**src/rtl/cpu_bus_arbiter_if.sv**
```systemverilog
`default_nettype none
// ============================================================================
// Module      : cpu_bus_arbiter_if
// Description : Signal bundle for the two-port CPU bus arbiter. It carries
//               both requester ports (req/we/addr/wdata in, ack/err/rdata
//               out), the shared downstream bus (strobe/we/addr/data out,
//               data/ready in) and the status outputs (busy/owner).
//               Signal directions in the names are seen from the arbiter.
//   modport slave  : arbiter side (drives o_*, reads i_*)
//   modport master : environment side (drives i_*, reads o_*)
// Revision    : 1.0 - initial release
// ============================================================================
interface cpu_bus_arbiter_if #(
  parameter int ADDR_W = 32,
  parameter int DATA_W = 32
);
  // Requester 0 (CPU core)
  logic              i_req0;
  logic              i_we0;
  logic [ADDR_W-1:0] i_addr0;
  logic [DATA_W-1:0] i_wdata0;
  logic              o_ack0;
  logic              o_err0;
  logic [DATA_W-1:0] o_rdata0;
  // Requester 1 (DMA / video engine)
  logic              i_req1;
  logic              i_we1;
  logic [ADDR_W-1:0] i_addr1;
  logic [DATA_W-1:0] i_wdata1;
  logic              o_ack1;
  logic              o_err1;
  logic [DATA_W-1:0] o_rdata1;
  // Shared downstream bus
  logic              o_bus_clk;
  logic              o_bus_we;
  logic [ADDR_W-1:0] o_bus_addr;
  logic [DATA_W-1:0] o_bus_data;
  logic [DATA_W-1:0] i_bus_data;
  logic              i_bus_data_ready;
  // Status
  logic              o_busy;
  logic              o_owner;

  modport slave (
    input  i_req0, i_we0, i_addr0, i_wdata0,
    input  i_req1, i_we1, i_addr1, i_wdata1,
    input  i_bus_data, i_bus_data_ready,
    output o_ack0, o_err0, o_rdata0,
    output o_ack1, o_err1, o_rdata1,
    output o_bus_clk, o_bus_we, o_bus_addr, o_bus_data,
    output o_busy, o_owner
  );

  modport master (
    output i_req0, i_we0, i_addr0, i_wdata0,
    output i_req1, i_we1, i_addr1, i_wdata1,
    output i_bus_data, i_bus_data_ready,
    input  o_ack0, o_err0, o_rdata0,
    input  o_ack1, o_err1, o_rdata1,
    input  o_bus_clk, o_bus_we, o_bus_addr, o_bus_data,
    input  o_busy, o_owner
  );
endinterface
`default_nettype wire

```
**src/rtl/cpu_bus_arbiter.sv**
```systemverilog
`default_nettype none
// ============================================================================
// Module      : cpu_bus_arbiter
// Description : Two-port round-robin arbiter and transaction sequencer for
//               the CPU external bus. One transaction at a time walks
//               IDLE -> ISSUE -> WAIT -> DONE. ISSUE strobes the bus for one
//               cycle, WAIT polls the ready handshake (with a timeout), DONE
//               pulses ack/err back to the winning requester.
// Ports       : i_cpu_clk - sole clock, rising edge
//               i_rst     - asynchronous active-high reset
//               arb       - cpu_bus_arbiter_if.slave: requester ports,
//                           downstream bus, busy/owner status
// Parameters  : ADDR_W, DATA_W - address / data widths
//               TIMEOUT        - WAIT cycles before abort (1..65535)
// Revision    : 1.0 - initial release
// ============================================================================
module cpu_bus_arbiter #(
  parameter int ADDR_W  = 32,
  parameter int DATA_W  = 32,
  parameter int TIMEOUT = 255
) (
  input  logic                  i_cpu_clk,
  input  logic                  i_rst,
  cpu_bus_arbiter_if.slave      arb
);

  localparam logic [1:0] ST_IDLE  = 2'd0;
  localparam logic [1:0] ST_ISSUE = 2'd1;
  localparam logic [1:0] ST_WAIT  = 2'd2;
  localparam logic [1:0] ST_DONE  = 2'd3;

  // Counter value seen in the last WAIT cycle before the timeout fires.
  localparam logic [15:0] CNT_LAST = 16'(TIMEOUT - 1);

  logic [1:0]        state_q, state_d;
  logic              last_q, last_d;
  logic              owner_q, owner_d;
  logic [15:0]       cnt_q, cnt_d;
  logic              err_q, err_d;
  logic              bus_clk_q, bus_clk_d;
  logic              bus_we_q, bus_we_d;
  logic [ADDR_W-1:0] bus_addr_q, bus_addr_d;
  logic [DATA_W-1:0] bus_data_q, bus_data_d;
  logic              busy_q, busy_d;
  logic              ack0_q, ack0_d;
  logic              ack1_q, ack1_d;
  logic              err0_q, err0_d;
  logic              err1_q, err1_d;
  logic [DATA_W-1:0] rdata0_q, rdata0_d;
  logic [DATA_W-1:0] rdata1_q, rdata1_d;
  logic              win_sel;

  // On a tie the port that did not win last time gets the bus; otherwise
  // the single active requester wins.
  assign win_sel = (arb.i_req0 && arb.i_req1) ? ~last_q : arb.i_req1;

  always_comb begin
    state_d    = state_q;
    last_d     = last_q;
    owner_d    = owner_q;
    cnt_d      = cnt_q;
    err_d      = err_q;
    bus_we_d   = bus_we_q;
    bus_addr_d = bus_addr_q;
    bus_data_d = bus_data_q;
    rdata0_d   = rdata0_q;
    rdata1_d   = rdata1_q;
    err0_d     = err0_q;
    err1_d     = err1_q;

    case (state_q)
      ST_IDLE: begin
        if (arb.i_req0 || arb.i_req1) begin
          owner_d    = win_sel;
          last_d     = win_sel;
          bus_we_d   = win_sel ? arb.i_we1    : arb.i_we0;
          bus_addr_d = win_sel ? arb.i_addr1  : arb.i_addr0;
          bus_data_d = win_sel ? arb.i_wdata1 : arb.i_wdata0;
          cnt_d      = 16'd0;
          state_d    = ST_ISSUE;
        end
      end

      // Ready is deliberately not looked at here: a level left over from
      // the previous transaction must not complete this one.
      ST_ISSUE: begin
        state_d = ST_WAIT;
      end

      ST_WAIT: begin
        cnt_d = cnt_q + 16'd1;
        if (arb.i_bus_data_ready) begin
          // Ready beats a same-cycle timeout.
          err_d = 1'b0;
          if (!bus_we_q) begin
            if (owner_q) rdata1_d = arb.i_bus_data;
            else         rdata0_d = arb.i_bus_data;
          end
          state_d = ST_DONE;
        end else if (cnt_q == CNT_LAST) begin
          err_d = 1'b1;
          if (!bus_we_q) begin
            if (owner_q) rdata1_d = '0;
            else         rdata0_d = '0;
          end
          state_d = ST_DONE;
        end
      end

      ST_DONE: begin
        state_d = ST_IDLE;
      end

      default: begin
        state_d = ST_IDLE;
      end
    endcase

    // Outputs are decoded from the next state so they appear registered
    // in the same cycle the FSM occupies that state.
    bus_clk_d = (state_d == ST_ISSUE);
    busy_d    = (state_d != ST_IDLE);
    ack0_d    = (state_d == ST_DONE) && !owner_d;
    ack1_d    = (state_d == ST_DONE) &&  owner_d;
    if (ack0_d) err0_d = err_d;
    if (ack1_d) err1_d = err_d;
  end

  always_ff @(posedge i_cpu_clk or posedge i_rst) begin
    if (i_rst) begin
      state_q    <= ST_IDLE;
      last_q     <= 1'b1;
      owner_q    <= 1'b0;
      cnt_q      <= 16'd0;
      err_q      <= 1'b0;
      bus_clk_q  <= 1'b0;
      bus_we_q   <= 1'b0;
      bus_addr_q <= '0;
      bus_data_q <= '0;
      busy_q     <= 1'b0;
      ack0_q     <= 1'b0;
      ack1_q     <= 1'b0;
      err0_q     <= 1'b0;
      err1_q     <= 1'b0;
      rdata0_q   <= '0;
      rdata1_q   <= '0;
    end else begin
      state_q    <= state_d;
      last_q     <= last_d;
      owner_q    <= owner_d;
      cnt_q      <= cnt_d;
      err_q      <= err_d;
      bus_clk_q  <= bus_clk_d;
      bus_we_q   <= bus_we_d;
      bus_addr_q <= bus_addr_d;
      bus_data_q <= bus_data_d;
      busy_q     <= busy_d;
      ack0_q     <= ack0_d;
      ack1_q     <= ack1_d;
      err0_q     <= err0_d;
      err1_q     <= err1_d;
      rdata0_q   <= rdata0_d;
      rdata1_q   <= rdata1_d;
    end
  end

  assign arb.o_ack0      = ack0_q;
  assign arb.o_ack1      = ack1_q;
  assign arb.o_err0      = err0_q;
  assign arb.o_err1      = err1_q;
  assign arb.o_rdata0    = rdata0_q;
  assign arb.o_rdata1    = rdata1_q;
  assign arb.o_bus_clk   = bus_clk_q;
  assign arb.o_bus_we    = bus_we_q;
  assign arb.o_bus_addr  = bus_addr_q;
  assign arb.o_bus_data  = bus_data_q;
  assign arb.o_busy      = busy_q;
  assign arb.o_owner     = owner_q;

endmodule
`default_nettype wire
```
**src/flat_wrapper.sv**
```systemverilog
// flat-port wrapper written by rule: the top's interface ports become plain ports
module cpu_bus_arbiter_flat 
#(
  parameter int ADDR_W  = 32,
  parameter int DATA_W  = 32,
  parameter int TIMEOUT = 255
)
  (i_cpu_clk, i_rst, arb_i_req0, arb_i_we0, arb_i_addr0, arb_i_wdata0, arb_i_req1, arb_i_we1, arb_i_addr1, arb_i_wdata1, arb_i_bus_data, arb_i_bus_data_ready, arb_o_ack0, arb_o_err0, arb_o_rdata0, arb_o_ack1, arb_o_err1, arb_o_rdata1, arb_o_bus_clk, arb_o_bus_we, arb_o_bus_addr, arb_o_bus_data, arb_o_busy, arb_o_owner);
  cpu_bus_arbiter_if #(.ADDR_W(ADDR_W), .DATA_W(DATA_W)) arb_i ();
  input  logic i_cpu_clk;
  input  logic i_rst;
  input wire logic [$bits(arb_i.i_req0)-1:0] arb_i_req0;
  input wire logic [$bits(arb_i.i_we0)-1:0] arb_i_we0;
  input wire logic [$bits(arb_i.i_addr0)-1:0] arb_i_addr0;
  input wire logic [$bits(arb_i.i_wdata0)-1:0] arb_i_wdata0;
  input wire logic [$bits(arb_i.i_req1)-1:0] arb_i_req1;
  input wire logic [$bits(arb_i.i_we1)-1:0] arb_i_we1;
  input wire logic [$bits(arb_i.i_addr1)-1:0] arb_i_addr1;
  input wire logic [$bits(arb_i.i_wdata1)-1:0] arb_i_wdata1;
  input wire logic [$bits(arb_i.i_bus_data)-1:0] arb_i_bus_data;
  input wire logic [$bits(arb_i.i_bus_data_ready)-1:0] arb_i_bus_data_ready;
  output wire logic [$bits(arb_i.o_ack0)-1:0] arb_o_ack0;
  output wire logic [$bits(arb_i.o_err0)-1:0] arb_o_err0;
  output wire logic [$bits(arb_i.o_rdata0)-1:0] arb_o_rdata0;
  output wire logic [$bits(arb_i.o_ack1)-1:0] arb_o_ack1;
  output wire logic [$bits(arb_i.o_err1)-1:0] arb_o_err1;
  output wire logic [$bits(arb_i.o_rdata1)-1:0] arb_o_rdata1;
  output wire logic [$bits(arb_i.o_bus_clk)-1:0] arb_o_bus_clk;
  output wire logic [$bits(arb_i.o_bus_we)-1:0] arb_o_bus_we;
  output wire logic [$bits(arb_i.o_bus_addr)-1:0] arb_o_bus_addr;
  output wire logic [$bits(arb_i.o_bus_data)-1:0] arb_o_bus_data;
  output wire logic [$bits(arb_i.o_busy)-1:0] arb_o_busy;
  output wire logic [$bits(arb_i.o_owner)-1:0] arb_o_owner;
  assign arb_i.i_req0 = arb_i_req0;
  assign arb_i.i_we0 = arb_i_we0;
  assign arb_i.i_addr0 = arb_i_addr0;
  assign arb_i.i_wdata0 = arb_i_wdata0;
  assign arb_i.i_req1 = arb_i_req1;
  assign arb_i.i_we1 = arb_i_we1;
  assign arb_i.i_addr1 = arb_i_addr1;
  assign arb_i.i_wdata1 = arb_i_wdata1;
  assign arb_i.i_bus_data = arb_i_bus_data;
  assign arb_i.i_bus_data_ready = arb_i_bus_data_ready;
  assign arb_o_ack0 = arb_i.o_ack0;
  assign arb_o_err0 = arb_i.o_err0;
  assign arb_o_rdata0 = arb_i.o_rdata0;
  assign arb_o_ack1 = arb_i.o_ack1;
  assign arb_o_err1 = arb_i.o_err1;
  assign arb_o_rdata1 = arb_i.o_rdata1;
  assign arb_o_bus_clk = arb_i.o_bus_clk;
  assign arb_o_bus_we = arb_i.o_bus_we;
  assign arb_o_bus_addr = arb_i.o_bus_addr;
  assign arb_o_bus_data = arb_i.o_bus_data;
  assign arb_o_busy = arb_i.o_busy;
  assign arb_o_owner = arb_i.o_owner;
  cpu_bus_arbiter #(.ADDR_W(ADDR_W), .DATA_W(DATA_W), .TIMEOUT(TIMEOUT)) u_core (.i_cpu_clk(i_cpu_clk), .i_rst(i_rst), .arb(arb_i));
endmodule
```
**config.mk**
```make
export PLATFORM = ihp-sg13g2
export DESIGN_NAME = cpu_bus_arbiter_flat
export DESIGN_NICKNAME = d
export VERILOG_FILES = /design/src/rtl/cpu_bus_arbiter_if.sv /design/src/rtl/cpu_bus_arbiter.sv /design/src/flat_wrapper.sv
export SDC_FILE = /design/constraint.sdc
export NUM_CORES = 1
export LEC_CHECK = 0
export BUFFER_PORTS_ARGS = -buffer_cell sg13g2_buf_1
export CELL_PAD_IN_SITES_DETAIL_PLACEMENT = 1
export CELL_PAD_IN_SITES_GLOBAL_PLACEMENT = 2
export CORE_AREA = 18 18 298 162
export DETAILED_ROUTE_END_ITERATION = 7
export DIE_AREA = 0 0 316 180
export PLACE_DENSITY = 0.84
export SYNTH_ARGS = -nofsm -noshare
export SYNTH_HDL_FRONTEND = slang
export SYNTH_SLANG_ARGS = --single-unit
```
**constraint.sdc**
```tcl
create_clock -name i_cpu_clk -period 7.45 [get_ports i_cpu_clk]
set_input_delay 1.49 -clock i_cpu_clk [delete_from_list [all_inputs] [get_ports i_cpu_clk]]
set_output_delay 1.49 -clock i_cpu_clk [all_outputs]
set_load 0.01 [all_outputs]
```
# Yosys cells after proc, flatten, opt, wreduce, memory -nomap -nowiden
# Cells that the tools add are included.
# W data, S select, Z words.
[word_totals]
reg_bits = 156
latch_bits = 0
ramBits = 0
romBits = 0
inputBits = 167
mem_count = 0
[op_classes]
add_sub_neg = 1
mul = 0
div = 0
order_cmp = 0
eq_ne = 7
shifts = 0
muxes = 27
n_bitwise = 3
n_reduce_logical = 13
[op_table]
columns = ["cell", "count"]
rows = [
  ["$mux W32", 14],
  ["$pmux W16 S2", 1],
  ["$add A16 B1 Y16 const B", 1],
  ["$eq A16 B8 Y1 const B", 1],
  ["$mux W16", 1],
  ["$pmux W2 S4", 1],
  ["$reduce_and A4 Y1", 2],
  ["$mux W1", 7],
  ["$eq A2 B2 Y1 const B", 3],
  ["$mux W2", 3],
  ["$reduce_bool A2 Y1", 3],
  ["$eq A2 B1 Y1 const B", 2],
  ["$reduce_and A2 Y1", 2],
  ["$logic_and A1 B1 Y1", 3],
  ["$not A1 Y1", 3],
  ["$logic_not A2 Y1", 1],
  ["$ne A2 B1 Y1 const B", 1],
  ["$logic_not A1 Y1", 1],
  ["$logic_or A1 B1 Y1", 1],
]

# Logic depth before layout (Yosys ltp)
# Gate-level depths: netlist of run 1.
[logic_depth]
ltp_word = 6
mapped_depth = 9

# Worst setup path after synthesis of run 1
# Ideal clock, no wire load.
[synth_path]
path_kind = "in2reg"
startpoint = "in arb_i_req0"
endpoint = "reg u_core.bus_we_q (netlist: u_core.arb.o_bus_we)"
setup_time_ns = 0.122
t_arrival_ns = 2.265
required_time_ns = 7.328
path_slack_ns = 5.063
path_stages = 6
n_path_buf = 2
path_cell_list = "nand2b_1 > nand2_1 > buf_2 > buf_1 > mux2_1 > mux2_1"
[synth_via]
elab_chain_cells = 3
word_cells_on_any_way = 5
classes_between = "mux: 2; reduce/logical: 3"
[synth_lines]
columns = ["item", "line", "rtl"]
rows = [
  ["start: declaration", "flat_wrapper.sv:12", "input wire logic [$bits(arb_i.i_req0)-1:0] arb_i_req0;"],
  ["$logic_and A1 B1 Y1", "cpu_bus_arbiter.sv:55", "assign win_sel = (arb.i_req0 && arb.i_req1) ? ~last_q : arb.i_req1;"],
  ["$mux W1", "cpu_bus_arbiter.sv:55", ""],
  ["$mux W1", "cpu_bus_arbiter.sv:76", "bus_we_d = win_sel ? arb.i_we1 : arb.i_we0;"],
  ["end signal: assignment", "cpu_bus_arbiter.sv:154", "bus_we_q <= bus_we_d;"],
  ["end: declaration", "cpu_bus_arbiter.sv:41", "logic bus_we_q, bus_we_d;"],
]
# Several ways; a longest one is shown, not always the timed one.
# A chain may end at the register's enable or synchronous reset.

# Worst setup path after layout of run 1
[layout_path]
startpoint = "in arb_i_req1"
endpoint = "reg u_core.bus_addr_q[1] (netlist: u_core.arb.o_bus_addr[1])"
[layout_via]
elab_chain_cells = 3
word_cells_on_any_way = 5
classes_between = "mux: 2; reduce/logical: 3"
[layout_lines]
columns = ["item", "line", "rtl"]
rows = [
  ["start: declaration", "flat_wrapper.sv:16", "input wire logic [$bits(arb_i.i_req1)-1:0] arb_i_req1;"],
  ["$logic_and A1 B1 Y1", "cpu_bus_arbiter.sv:55", ""],
  ["$mux W1", "cpu_bus_arbiter.sv:55", ""],
  ["$mux W32", "cpu_bus_arbiter.sv:77", "bus_addr_d = win_sel ? arb.i_addr1 : arb.i_addr0;"],
  ["end signal: assignment", "cpu_bus_arbiter.sv:155", "bus_addr_q <= bus_addr_d;"],
  ["end: declaration", "cpu_bus_arbiter.sv:42", "logic [ADDR_W-1:0] bus_addr_q, bus_addr_d;"],
]
# Several ways; a longest one is shown, not always the timed one.

==> results of run 1 <==
[per-layer routing]
layer / track usage (%) / vias up / routed length (µm)
Metal5: 0 / - / 0
Metal4: 0 / 0 / 184
Metal3: 13.6 / 43 / 15800
Metal2: 19.1 / 2920 / 19700
Metal1: - / 3256 / -
[worst reg2reg max path, stage by stage, from the launching register on]
cell	delay (ns)
dfrbpq_1	0.22
or2_1	0.17
a21o_1	0.21
inv_1	0.16
buf_1	0.24
buf_1	0.23
buf_1	0.25
buf_1	0.24
mux2_1	0.20
[state kept, by name, summed over array words and instances, names as in the netlist]
signal / count
u_core.arb.o_bus_addr: 32
u_core.arb.o_bus_data: 32
u_core.arb.o_rdata0: 32
u_core.arb.o_rdata1: 32
u_core.cnt_q: 16
u_core.state_q: 2
u_core.arb.o_ack0: 1
u_core.arb.o_ack1: 1
u_core.arb.o_bus_clk: 1
u_core.arb.o_bus_we: 1
u_core.arb.o_busy: 1
u_core.arb.o_err0: 1
u_core.arb.o_err1: 1
u_core.arb.o_owner: 1
u_core.last_q: 1
[kinds of logic after synthesis]
group | Yosys count | synth area share, %
AO/OA/AOI/OAI | 116 | 7.77
XOR/XNOR | 2 | 0.214
buffers and inverters | 82 | 6.38
flip-flops | 155 | 55.9
multiplexers | 138 | 18.4
AND/OR/NAND/NOR | 161 | 11.4
[worst paths after layout]
check | from | to | slack (ns) | cells after the start
max in group asynchronous | i_rst | u_core.arb.o_bus_data[11]$_DFFE_PP0P_ | 4.52 | 8
worst min-delay path | u_core.arb.o_rdata0[20]$_DFFE_PP0P_ | u_core.arb.o_rdata0[20]$_DFFE_PP0P_ | 0.29 | 2
worst min register to register | u_core.arb.o_rdata0[20]$_DFFE_PP0P_ | u_core.arb.o_rdata0[20]$_DFFE_PP0P_ | 0.29 | 2
worst max-delay path | arb_i_req1 | u_core.arb.o_bus_addr[1]$_DFFE_PP0P_ | 4.45 | 9
worst max register to register | u_core.state_q[1]$_DFF_PP0_ | u_core.arb.o_bus_addr[1]$_DFFE_PP0P_ | 5.40 | 8
min in group asynchronous | i_rst | u_core.arb.o_rdata0[1]$_DFFE_PP0P_ | 1.50 | 2
[per-stage QoR]
step / instance area, µm² / worst slack [ns]
floorplan: 13600 / 3.11
global placement: 15700 / 4.24
detailed placement: 15700 / 4.12
CTS: 17900 / 4.44
global route: 17900 / 4.30
finish: 17900 / 4.45
[cell usage after synthesis (all sizes together)]
master	instances
nor4	3
and2	2
nand4	73
and4	2
mux2	138
dfrbpq	155
or4	1
xor2	2
a21oi	7
nor2b	1
or2	2
nand3b	2
buf	68
and3	2
nand2b	4
nor2	13
nor3	2
a21o	1
nand2	44
inv	14
nand3	10
o21ai	108
[layout make-up]
cell class	count	area [µm²]
clock inverter	5	27.2
clock buffer	49	2220
timing repair buffer	396	2870
fill	2544	21100
sequential	155	7590
inverter	14	76.2
multi-input combinational	417	5130
[placed cells by master (no fill, tap or decap), types with 2 or more instances in the layout]
cell type  netlist  final
buf_1           33    396
dfrbpq_1       155    155
mux2_1         138    138
o21ai_1        108    108
nand4_1         73     73
buf_16           0     49
nand2_1         44     44
inv_1           14     19
nor2_1          13     13
nand3_1         10     10
a21oi_1          7      7
nand2b_1         4      4
nor4_1           2      2
and4_1           2      2
and3_1           2      2
or2_1            2      2
and2_1           2      2
nand3b_1         2      2
xor2_1           2      2
[report_power, final]
part           total [mW]  internal (mW)  switching (mW)
registers            1.75           1.63           0.127
logic               0.895          0.397           0.498
clock network        1.30          0.954           0.346
total                3.95           2.98           0.972
==> flow_summary_export.csv, run 1 <==
group,metric,value,unit
status,status,"finished with violations",
status,violations,"fanout limit",
cts,clock_sinks,155,
logic_synthesis,synth.cell_area,0.0136,mm²
critical_path,crit_buf_inv,7,
logic_synthesis,synthTopCellsByArea,"dfrbpq_1 (56%), mux2_1 (18%), o21ai_1 (7.2%), nand4_1 (5.8%), buf_8 (2.6%)",
placement,placed_cells,982,
logic_synthesis,netlist.area_leader.share,55.9,%
critical_path,critPathKind,"input pin to flip-flop",
placement,gp_congestion,0.554,
timing,hold_viol,0,
timing,timing.final.crit_share,40.3,%
critical_path,crit_chain,"buf_1 -> inv_1 -> a21o_1 -> inv_1 -> buf_1 -> buf_1 -> buf_1 -> buf_1 -> mux2_1",
timing,slew_viol_final,0,
route,drt_iter0_drc,180,
timing,rsz0062_at_grt,"no",
die,initial_core_util,34.8,%
finish,n_antenna_cell,0,
logic_synthesis,syn-num-nets,821,
critical_path,cpLargestDelayFamily,"buffers and inverters",
logic_synthesis,yosys.area.top_type,"dfrbpq_1",
timing,fin_worst_skew,0.00447,ns
pwr,peakVddDrop,2.58,mV
cts,cts_tree,"built",
critical_path,end_kind,"flip-flop",
cts,cts_buffer_depth,3,
die,die-width,316,µm
finish,syn_to_final_growth,31.9,%
timing,hold_ws,0.291,ns
critical_path,cp_common_cell,"buf_1",
route,wl_per_cell,34.5,µm
cts,hold_buffers,0,
finish,nNetsFinal,1200,
logic_synthesis,synth-seq-area-share,55.9,%
logic_synthesis,avgSynthCellArea,20.8,µm²
cts,htreeDepth,5,
logic_synthesis,synth_cell_types,27,
timing,slew_headroom,84.2,%
pwr,power_density,220,mW/mm²
die,io_pins,303,
timing,worst_slew_pin_slew,0.396,ns
global_route,grt_max_degree,17,
critical_path,cp_data_required_time,7.62,ns
cts,path_clk_slew,0.02,ns
pwr,p_leak,1370,nW
die,placeableCoreArea,0.0391,mm²
critical_path,critPathMaxStageDelay,0.25,ns
pwr,power,3.95,mW
logic_synthesis,syn_inst,654,
route,drc,0,
placement,io_buffers,302,
logic_synthesis,yosysWarnings,1,
die,core.rowCount,37,
die,tap_cells,0,
cts,root_buffer,"buf_16",
cts,clock_latency,0.29,ns
finish,fin_cells,1036,
route,routed_wl,35700,µm
route,firstDrtPassIters,4,
die,die_h,180,µm
timing,setup_viol,0,
global_route,grt_pass1_vias,7113,
route,via_count,6219,
global_route,grt_pass1_wl,53500,µm
critical_path,critPathMaxFanout,8,
global_route,track_usage,8.06,%
finish,final_util,45.9,%
placement,hpwl,29200,µm
timing,setup_tns,0,ns
route,vias_per_cell,6.00,
global_route,antenna_found_initial,0,
logic_synthesis,ys_ff_latch,155,
global_route,grt_overflow,0,
cts,cts_made_buffers,49,
flow_run,drv_cap,0,
timing,period_minus_slack,3.00,ns
cts,cts_setup_buffers,0,
critical_path,start_kind,"input pin",
min_path,hold_class,"flip-flop to flip-flop",
die,die_area,0.0569,mm²
critical_path,crit_path_top_delay_cell,"buf_1",
timing,clock.fmax,333,MHz
critical_path,arrival,3.17,ns
timing,drv_fanout,1,
cts,cts_resized,0,
finish,drive_gt1_share,5.02,%
route,postRouteAntennaNets,0,
Note: power is estimated with default switching activity, not from simulation.
==> inputs of run 2 (changes only) <==
--- a/config.mk
+++ b/config.mk
@@ -8,10 +8,10 @@
 export BUFFER_PORTS_ARGS = -buffer_cell sg13g2_buf_1
 export CELL_PAD_IN_SITES_DETAIL_PLACEMENT = 1
 export CELL_PAD_IN_SITES_GLOBAL_PLACEMENT = 2
-export CORE_AREA = 18 18 298 162
+export CORE_AREA = 18 18 321 173
 export DETAILED_ROUTE_END_ITERATION = 7
-export DIE_AREA = 0 0 316 180
-export PLACE_DENSITY = 0.84
+export DIE_AREA = 0 0 339 191
+export PLACE_DENSITY = 0.77
 export SYNTH_ARGS = -nofsm -noshare
 export SYNTH_HDL_FRONTEND = slang
 export SYNTH_SLANG_ARGS = --single-unit
==> constraint.sdc (replaced) <==
create_clock -name i_cpu_clk -period 2.76 [get_ports i_cpu_clk]
set_input_delay 0.552 -clock i_cpu_clk [delete_from_list [all_inputs] [get_ports i_cpu_clk]]
set_output_delay 0.552 -clock i_cpu_clk [all_outputs]
set_load 0.01 [all_outputs]
==> run 2 against run 1 <==
Compared with the run above:
- the flow still finishes with violations (fanout limit)
- first-iteration DRC count rose by 31%
- total power rose to 2.7 times the previous value
- utilization is 6.5 points lower
- critical path depth fell by 1
- count of clock-buffer cells in the layout is the same
==> flow_summary_export.csv, run 2 (synthesis gave the netlist of run 1 again) <==
group,metric,value,unit
status,status,"finished with violations",
status,violations,"fanout limit",
timing,slew_viol_final,0,
die,placeableCoreArea,0.0457,mm²
pwr,p_leak,1780,nW
finish,fill_cells,3083,
global_route,grt_overflow,0,
route,vias_per_cell,6.14,
global_route,track_usage,7.08,%
min_path,hold_class,"flip-flop to flip-flop",
cts,cts_resized,0,
global_route,grt_max_degree,17,
critical_path,r2r_cells,8,
timing,timing.final.crit_share,67.7,%
finish,syn_to_final_growth,32.4,%
global_route,grt_pass1_wl,53000,µm
die,tap_cells,0,
die,die_h,191,µm
cts,root_buffer,"buf_16",
timing,period_minus_slack,1.87,ns
cts,cts_setup_buffers,0,
finish,n_antenna_cell,0,
die,die_area,0.0647,mm²
route,via_count,6395,
cts,clock_latency,0.29,ns
timing,setup_tns,0,ns
placement,io_buffers,302,
global_route,grt_pass1_vias,6842,
route,firstDrtPassIters,4,
finish,nNetsFinal,1205,
timing,fin_worst_skew,0.00759,ns
critical_path,critPathKind,"flip-flop to flip-flop",
timing,drv_fanout,1,
pwr,power_density,592,mW/mm²
finish,drive_gt1_share,5.76,%
cts,cts_buffer_depth,3,
route,drc,0,
route,postRouteAntennaNets,0,
timing,worst_slew_pin_slew,0.401,ns
route,drt_iter0_drc,236,
critical_path,critPathMaxFanout,8,
placement,hpwl,29500,µm
die,die-width,339,µm
cts,htreeDepth,5,
finish,final_cell_mix,"buf_1 (394), dfrbpq_1 (155), mux2_1 (138)",
cts,hold_buffers,0,
route,routed_wl,35900,µm
die,io_pins,303,
placement,gp_congestion,0.554,
critical_path,start_kind,"flip-flop",
critical_path,critPathLaunch,"u_core.state_q[1]$_DFF_PP0_",
timing,hold_viol,0,
critical_path,r2r-end,"u_core.arb.o_rdata0[21]$_DFFE_PP0P_",
timing,slew_headroom,84.0,%
cts,cts_made_buffers,49,
pwr,power,10.7,mW
timing,clock.fmax,535,MHz
critical_path,end_kind,"flip-flop",
timing,setup_viol,0,
critical_path,endpoint,"u_core.arb.o_rdata0[21]$_DFFE_PP0P_",
critical_path,r2r_slack,0.89,ns
die,core.rowCount,40,
cts,cts_tree,"built",
critical_path,r2r-start,"u_core.state_q[1]$_DFF_PP0_",
global_route,antenna_found_initial,0,
timing,rsz0062_at_grt,"no",
flow_run,drv_cap,0,
critical_path,arrival,2.02,ns
cts,clock_sinks,155,
cts,path_clk_slew,0.02,ns
pwr,peakVddDrop,8.41,mV
route,wl_per_cell,34.5,µm
finish,mostFrequentLayoutCell,"buf_1",
die,initial_core_util,29.7,%
critical_path,cp_data_required_time,2.92,ns
## run 2: cell types whose count changed in the layout (fill, tap and decap cells not counted), sizes merged
cell  delta
buf      +5
## run 2: worst max-delay path: stages (launching register included)
cell	delay, ns
dfrbpq_1	0.24
nor2b_1	0.31
buf_1	0.23
buf_1	0.20
nand3_1	0.24
buf_1	0.20
buf_1	0.19
nand2_1	0.07
o21ai_1	0.06
## run 2: stage by stage
step / worst slack [ns] / std cells / hold slack (ns) / util (%) / instance area [µm²]
floorplan: 0.654 / 654 / 0.268 / - / 13600
global placement: 0.857 / 987 / 0.282 / 34.4 / 15700
detailed placement: 0.792 / 987 / 0.286 / 34.4 / 15700
CTS: 0.849 / 1041 / 0.293 / 39.4 / 18000
global route: 0.673 / 1041 / 0.311 / 39.4 / 18000
finish: 0.891 / 1041 / 0.291 / 39.4 / 18000
## run 2: cell type report
class	instances	area, µm²	area share (%)
Multi-Input combinational cell	417	5130	28.5
Clock buffer	49	2220	12.4
Sequential cell	155	7590	42.2
Timing Repair Buffer	401	2940	16.3
Clock inverter	5	27.2	0.151
Inverter	14	78.0	0.434
## run 2: report_power, final
part / switching [mW] / total [mW] / internal (mW)
logic: 1.33 / 2.42 / 1.09
registers: 0.351 / 4.74 / 4.39
clock network: 0.918 / 3.49 / 2.57
total: 2.60 / 10.7 / 8.06
## run 2: worst min path at each step
| stage | startpoint | end | slack (ns) | cells past startpoint |
|---|---|---|---|---|
| after global routing | u_core.arb.o_rdata0[5]$_DFFE_PP0P_ | u_core.arb.o_rdata0[5]$_DFFE_PP0P_ | 0.31 | 2 |
| after CTS | u_core.arb.o_rdata0[1]$_DFFE_PP0P_ | u_core.arb.o_rdata0[1]$_DFFE_PP0P_ | 0.29 | 2 |
| after detailed placement | u_core.arb.o_rdata0[2]$_DFFE_PP0P_ | u_core.arb.o_rdata0[2]$_DFFE_PP0P_ | 0.29 | 2 |
| after global placement | u_core.arb.o_rdata0[29]$_DFFE_PP0P_ | u_core.arb.o_rdata0[29]$_DFFE_PP0P_ | 0.28 | 2 |
| final | u_core.arb.o_rdata0[29]$_DFFE_PP0P_ | u_core.arb.o_rdata0[29]$_DFFE_PP0P_ | 0.29 | 2 |
| after floorplan | u_core.last_q$_DFFE_PP1P_ | u_core.last_q$_DFFE_PP1P_ | 0.27 | 2 |
## run 2: layer usage
| layer | routed length [µm] | track usage [%] | vias to the layer above |
|---|---|---|---|
| Metal1 | - | - | 3263 |
| Metal2 | 22800 | 20.4 | 3042 |
| Metal3 | 12700 | 9.27 | 90 |
| Metal4 | 433 | 0.0134 | 0 |
| Metal5 | 0 | 0 | - |
==> inputs of run 3 (changes only) <==
--- a/config.mk
+++ b/config.mk
@@ -8,10 +8,10 @@
 export BUFFER_PORTS_ARGS = -buffer_cell sg13g2_buf_1
 export CELL_PAD_IN_SITES_DETAIL_PLACEMENT = 1
 export CELL_PAD_IN_SITES_GLOBAL_PLACEMENT = 2
-export CORE_AREA = 18 18 321 173
+export CORE_AREA = 18 18 302 164
 export DETAILED_ROUTE_END_ITERATION = 7
-export DIE_AREA = 0 0 339 191
-export PLACE_DENSITY = 0.77
+export DIE_AREA = 0 0 320 182
+export PLACE_DENSITY = 0.82
 export SYNTH_ARGS = -nofsm -noshare
 export SYNTH_HDL_FRONTEND = slang
 export SYNTH_SLANG_ARGS = --single-unit
==> constraint.sdc (replaced) <==
create_clock -name i_cpu_clk -period 1.9 [get_ports i_cpu_clk]
set_input_delay 0.38 -clock i_cpu_clk [delete_from_list [all_inputs] [get_ports i_cpu_clk]]
set_output_delay 0.38 -clock i_cpu_clk [all_outputs]
set_load 0.01 [all_outputs]
==> run 3 against run 2 <==
Compared with the run above:
- the flow still finishes with violations (fanout limit)
- first-iteration DRC count fell by 3.0%
- sequential power increased by 46%
- via count rose by 0.28%
- routed wire length up 2.6%
- setup slack got worse by 0.56 ns
- sequential share of layout area is 0.50 points lower
- fmax grew 19%
- global-route usage grew 1.0 points
- critical path type unchanged
==> flow_summary_export.csv, run 3 (synthesis gave the netlist of run 1 again) <==
group,metric,value,unit
pwr,peakVddDrop,21.8,mV
critical_path,critPathMaxFanout,8,
route,vias_per_cell,6.07,
finish,mostFrequentLayoutCell,"buf_1",
pwr,power_frac_clock,32.7,%
cts,path_clk_slew,0.02,ns
pwr,p_leak,1450,nW
finish,n_antenna_cell,0,
flow_run,drv_cap,0,
global_route,grt_overflow,0,
status,violations,"fanout limit",
critical_path,arrival,1.72,ns
timing,timing.final.crit_share,82.6,%
cts,htreeDepth,5,
timing,drv_fanout,1,
timing,period_minus_slack,1.57,ns
die,die_h,182,µm
placement,placed_area,0.0160,mm²
cts,cts_tree,"built",
min_path,min_to,"u_core.arb.o_rdata1[8]$_DFFE_PP0P_",
die,core.rowCount,38,
timing,setup_viol,0,
pwr,p_int,11.8,mW
route,routed_wl,36900,µm
global_route,grt_max_degree,17,
timing,setup_tns,0,ns
route,wl_per_cell,34.9,µm
status,status,"finished with violations",
finish,final_cell_area,0.0182,mm²
cts,cts_buffer_depth,3,
timing,clock.fmax,638,MHz
placement,io_buffers,302,
pwr,power,15.6,mW
route,wl_metal2,20400,µm
min_path,worstHoldStart,"arb_i_bus_data[8]",
finish,nNetsFinal,1221,
route,wl_metal4,289,µm
cts,clock_latency,0.29,ns
timing,slew_headroom,89.2,%
pwr,comb_power_share,23.2,%
cts,cts_resized,0,
cts,cts_setup_buffers,0,
route,drc,0,
route,firstDrtPassIters,4,
route,via_count,6413,
pwr,switching_share,24.7,%
critical_path,cp_data_required_time,2.05,ns
global_route,antenna_found_initial,0,
placement,place_ws,0.334,ns
die,tap_cells,0,
critical_path,r2r_cells,6,
critical_path,r2r-end,"u_core.arb.o_rdata0[12]$_DFFE_PP0P_",
cts,hold_buffers,0,
global_route,track_usage,8.11,%
min_path,hold_class,"input pin to flip-flop",
min_path,holdPathStages,3,
cts,cts_made_buffers,49,
timing,worst_slew_pin_slew,0.272,ns
timing,layout_setup_ws,0.331,ns
critical_path,end_kind,"flip-flop",
pwr,sequentialPowerShare,44.1,%
critical_path,r2r_slack,0.33,ns
critical_path,crit_path_top_delay_cell,"nor2b_1",
placement,gp_congestion,0.547,
die,die_area,0.0582,mm²
critical_path,r2r-start,"u_core.state_q[1]$_DFF_PP0_",
pwr,power_density,858,mW/mm²
critical_path,cp_common_cell,"buf_1",
critical_path,critPathKind,"flip-flop to flip-flop",
cts,clock_sinks,155,
pwr,p_switching,3.85,mW
critical_path,critPathLaunch,"u_core.state_q[1]$_DFF_PP0_",
finish,final_cell_mix,"buf_1 (399), dfrbpq_1 (155), mux2_1 (138)",
critical_path,start_kind,"flip-flop",
die,io_pins,303,
finish,final_util,44.7,%
placement,hpwl,29600,µm
route,drt_iter0_drc,229,
die,initial_core_util,33.4,%
timing,slew_viol_final,0,
finish,fill_cells,2695,
critical_path,crit_chain,"nor2b_1 -> buf_1 -> buf_1 -> buf_1 -> nand4_1 -> o21ai_1",
global_route,grt_pass1_vias,7233,
timing,hold_viol,0,
timing,fin_worst_skew,0.00695,ns
die,die-width,320,µm
route,postRouteAntennaNets,0,
timing,rsz0062_at_grt,"no",
route,wl_metal3,16200,µm
critical_path,critPathMaxStageDelay,0.29,ns
global_route,grt_pass1_wl,54900,µm
finish,drive_gt1_share,6.72,%
finish,syn_to_final_growth,33.9,%
cts,root_buffer,"buf_16",
die,placeableCoreArea,0.0407,mm²
==> run 3: worst max-delay path by stage <==
stage | endpoint | slack, ns | cells past startpoint
after floorplan | u_core.arb.o_bus_we$_DFFE_PP0P_ | 0.62 | 6
after global placement | u_core.arb.o_rdata1[11]$_DFFE_PP0P_ | 0.37 | 6
after detailed placement | u_core.arb.o_rdata1[13]$_DFFE_PP0P_ | 0.33 | 6
after CTS | u_core.arb.o_rdata1[22]$_DFFE_PP0P_ | 0.33 | 5
after global routing | u_core.arb.o_rdata0[12]$_DFFE_PP0P_ | 0.20 | 6
final | u_core.arb.o_rdata0[12]$_DFFE_PP0P_ | 0.33 | 6
==> run 3: per-stage QoR <==
step                std cells  hold WS, ns
floorplan                 654        0.268
global placement         1003        0.287
global route             1057        0.261
CTS                      1057        0.250
finish                   1057        0.283
detailed placement       1003        0.284
==> run 3: final cells by class <==
class                           instances  area, µm²  area share, %
Sequential cell                       155       7590           41.7
Multi-Input combinational cell        417       5130           28.2
Timing Repair Buffer                  417       3150           17.3
Clock buffer                           49       2220           12.2
Inverter                               14       81.6          0.448
Clock inverter                          5       27.2          0.149
==> run 3: critical path, delay by kind of cell (launching register included) <==
family	cells	cell delay [ns]
DFF	1	0.23
and+or+nand+nor	2	0.47
AOI/OAI and AO/OA	1	0.06
buffers and inverters	3	0.68
==> run 3: per-layer routing <==
metal | global-route usage, % | up-vias | share of wire [%]
Metal3 | 13.3 | 51 | 44
Metal5 | 0 | - | 0
Metal1 | - | 3297 | -
Metal2 | 19.7 | 3065 | 55
Metal4 | 0.104 | 0 | 0.78
==> run 3: power groups by stage <==
stage,logic (mW),clock network (mW),registers (mW)
floorplan,2.02,0,7.05
global placement,3.61,0,6.90
detailed placement,3.69,0,6.92
CTS,3.70,5.18,6.91
global route,3.98,5.33,7.02
finish,3.63,5.11,6.90
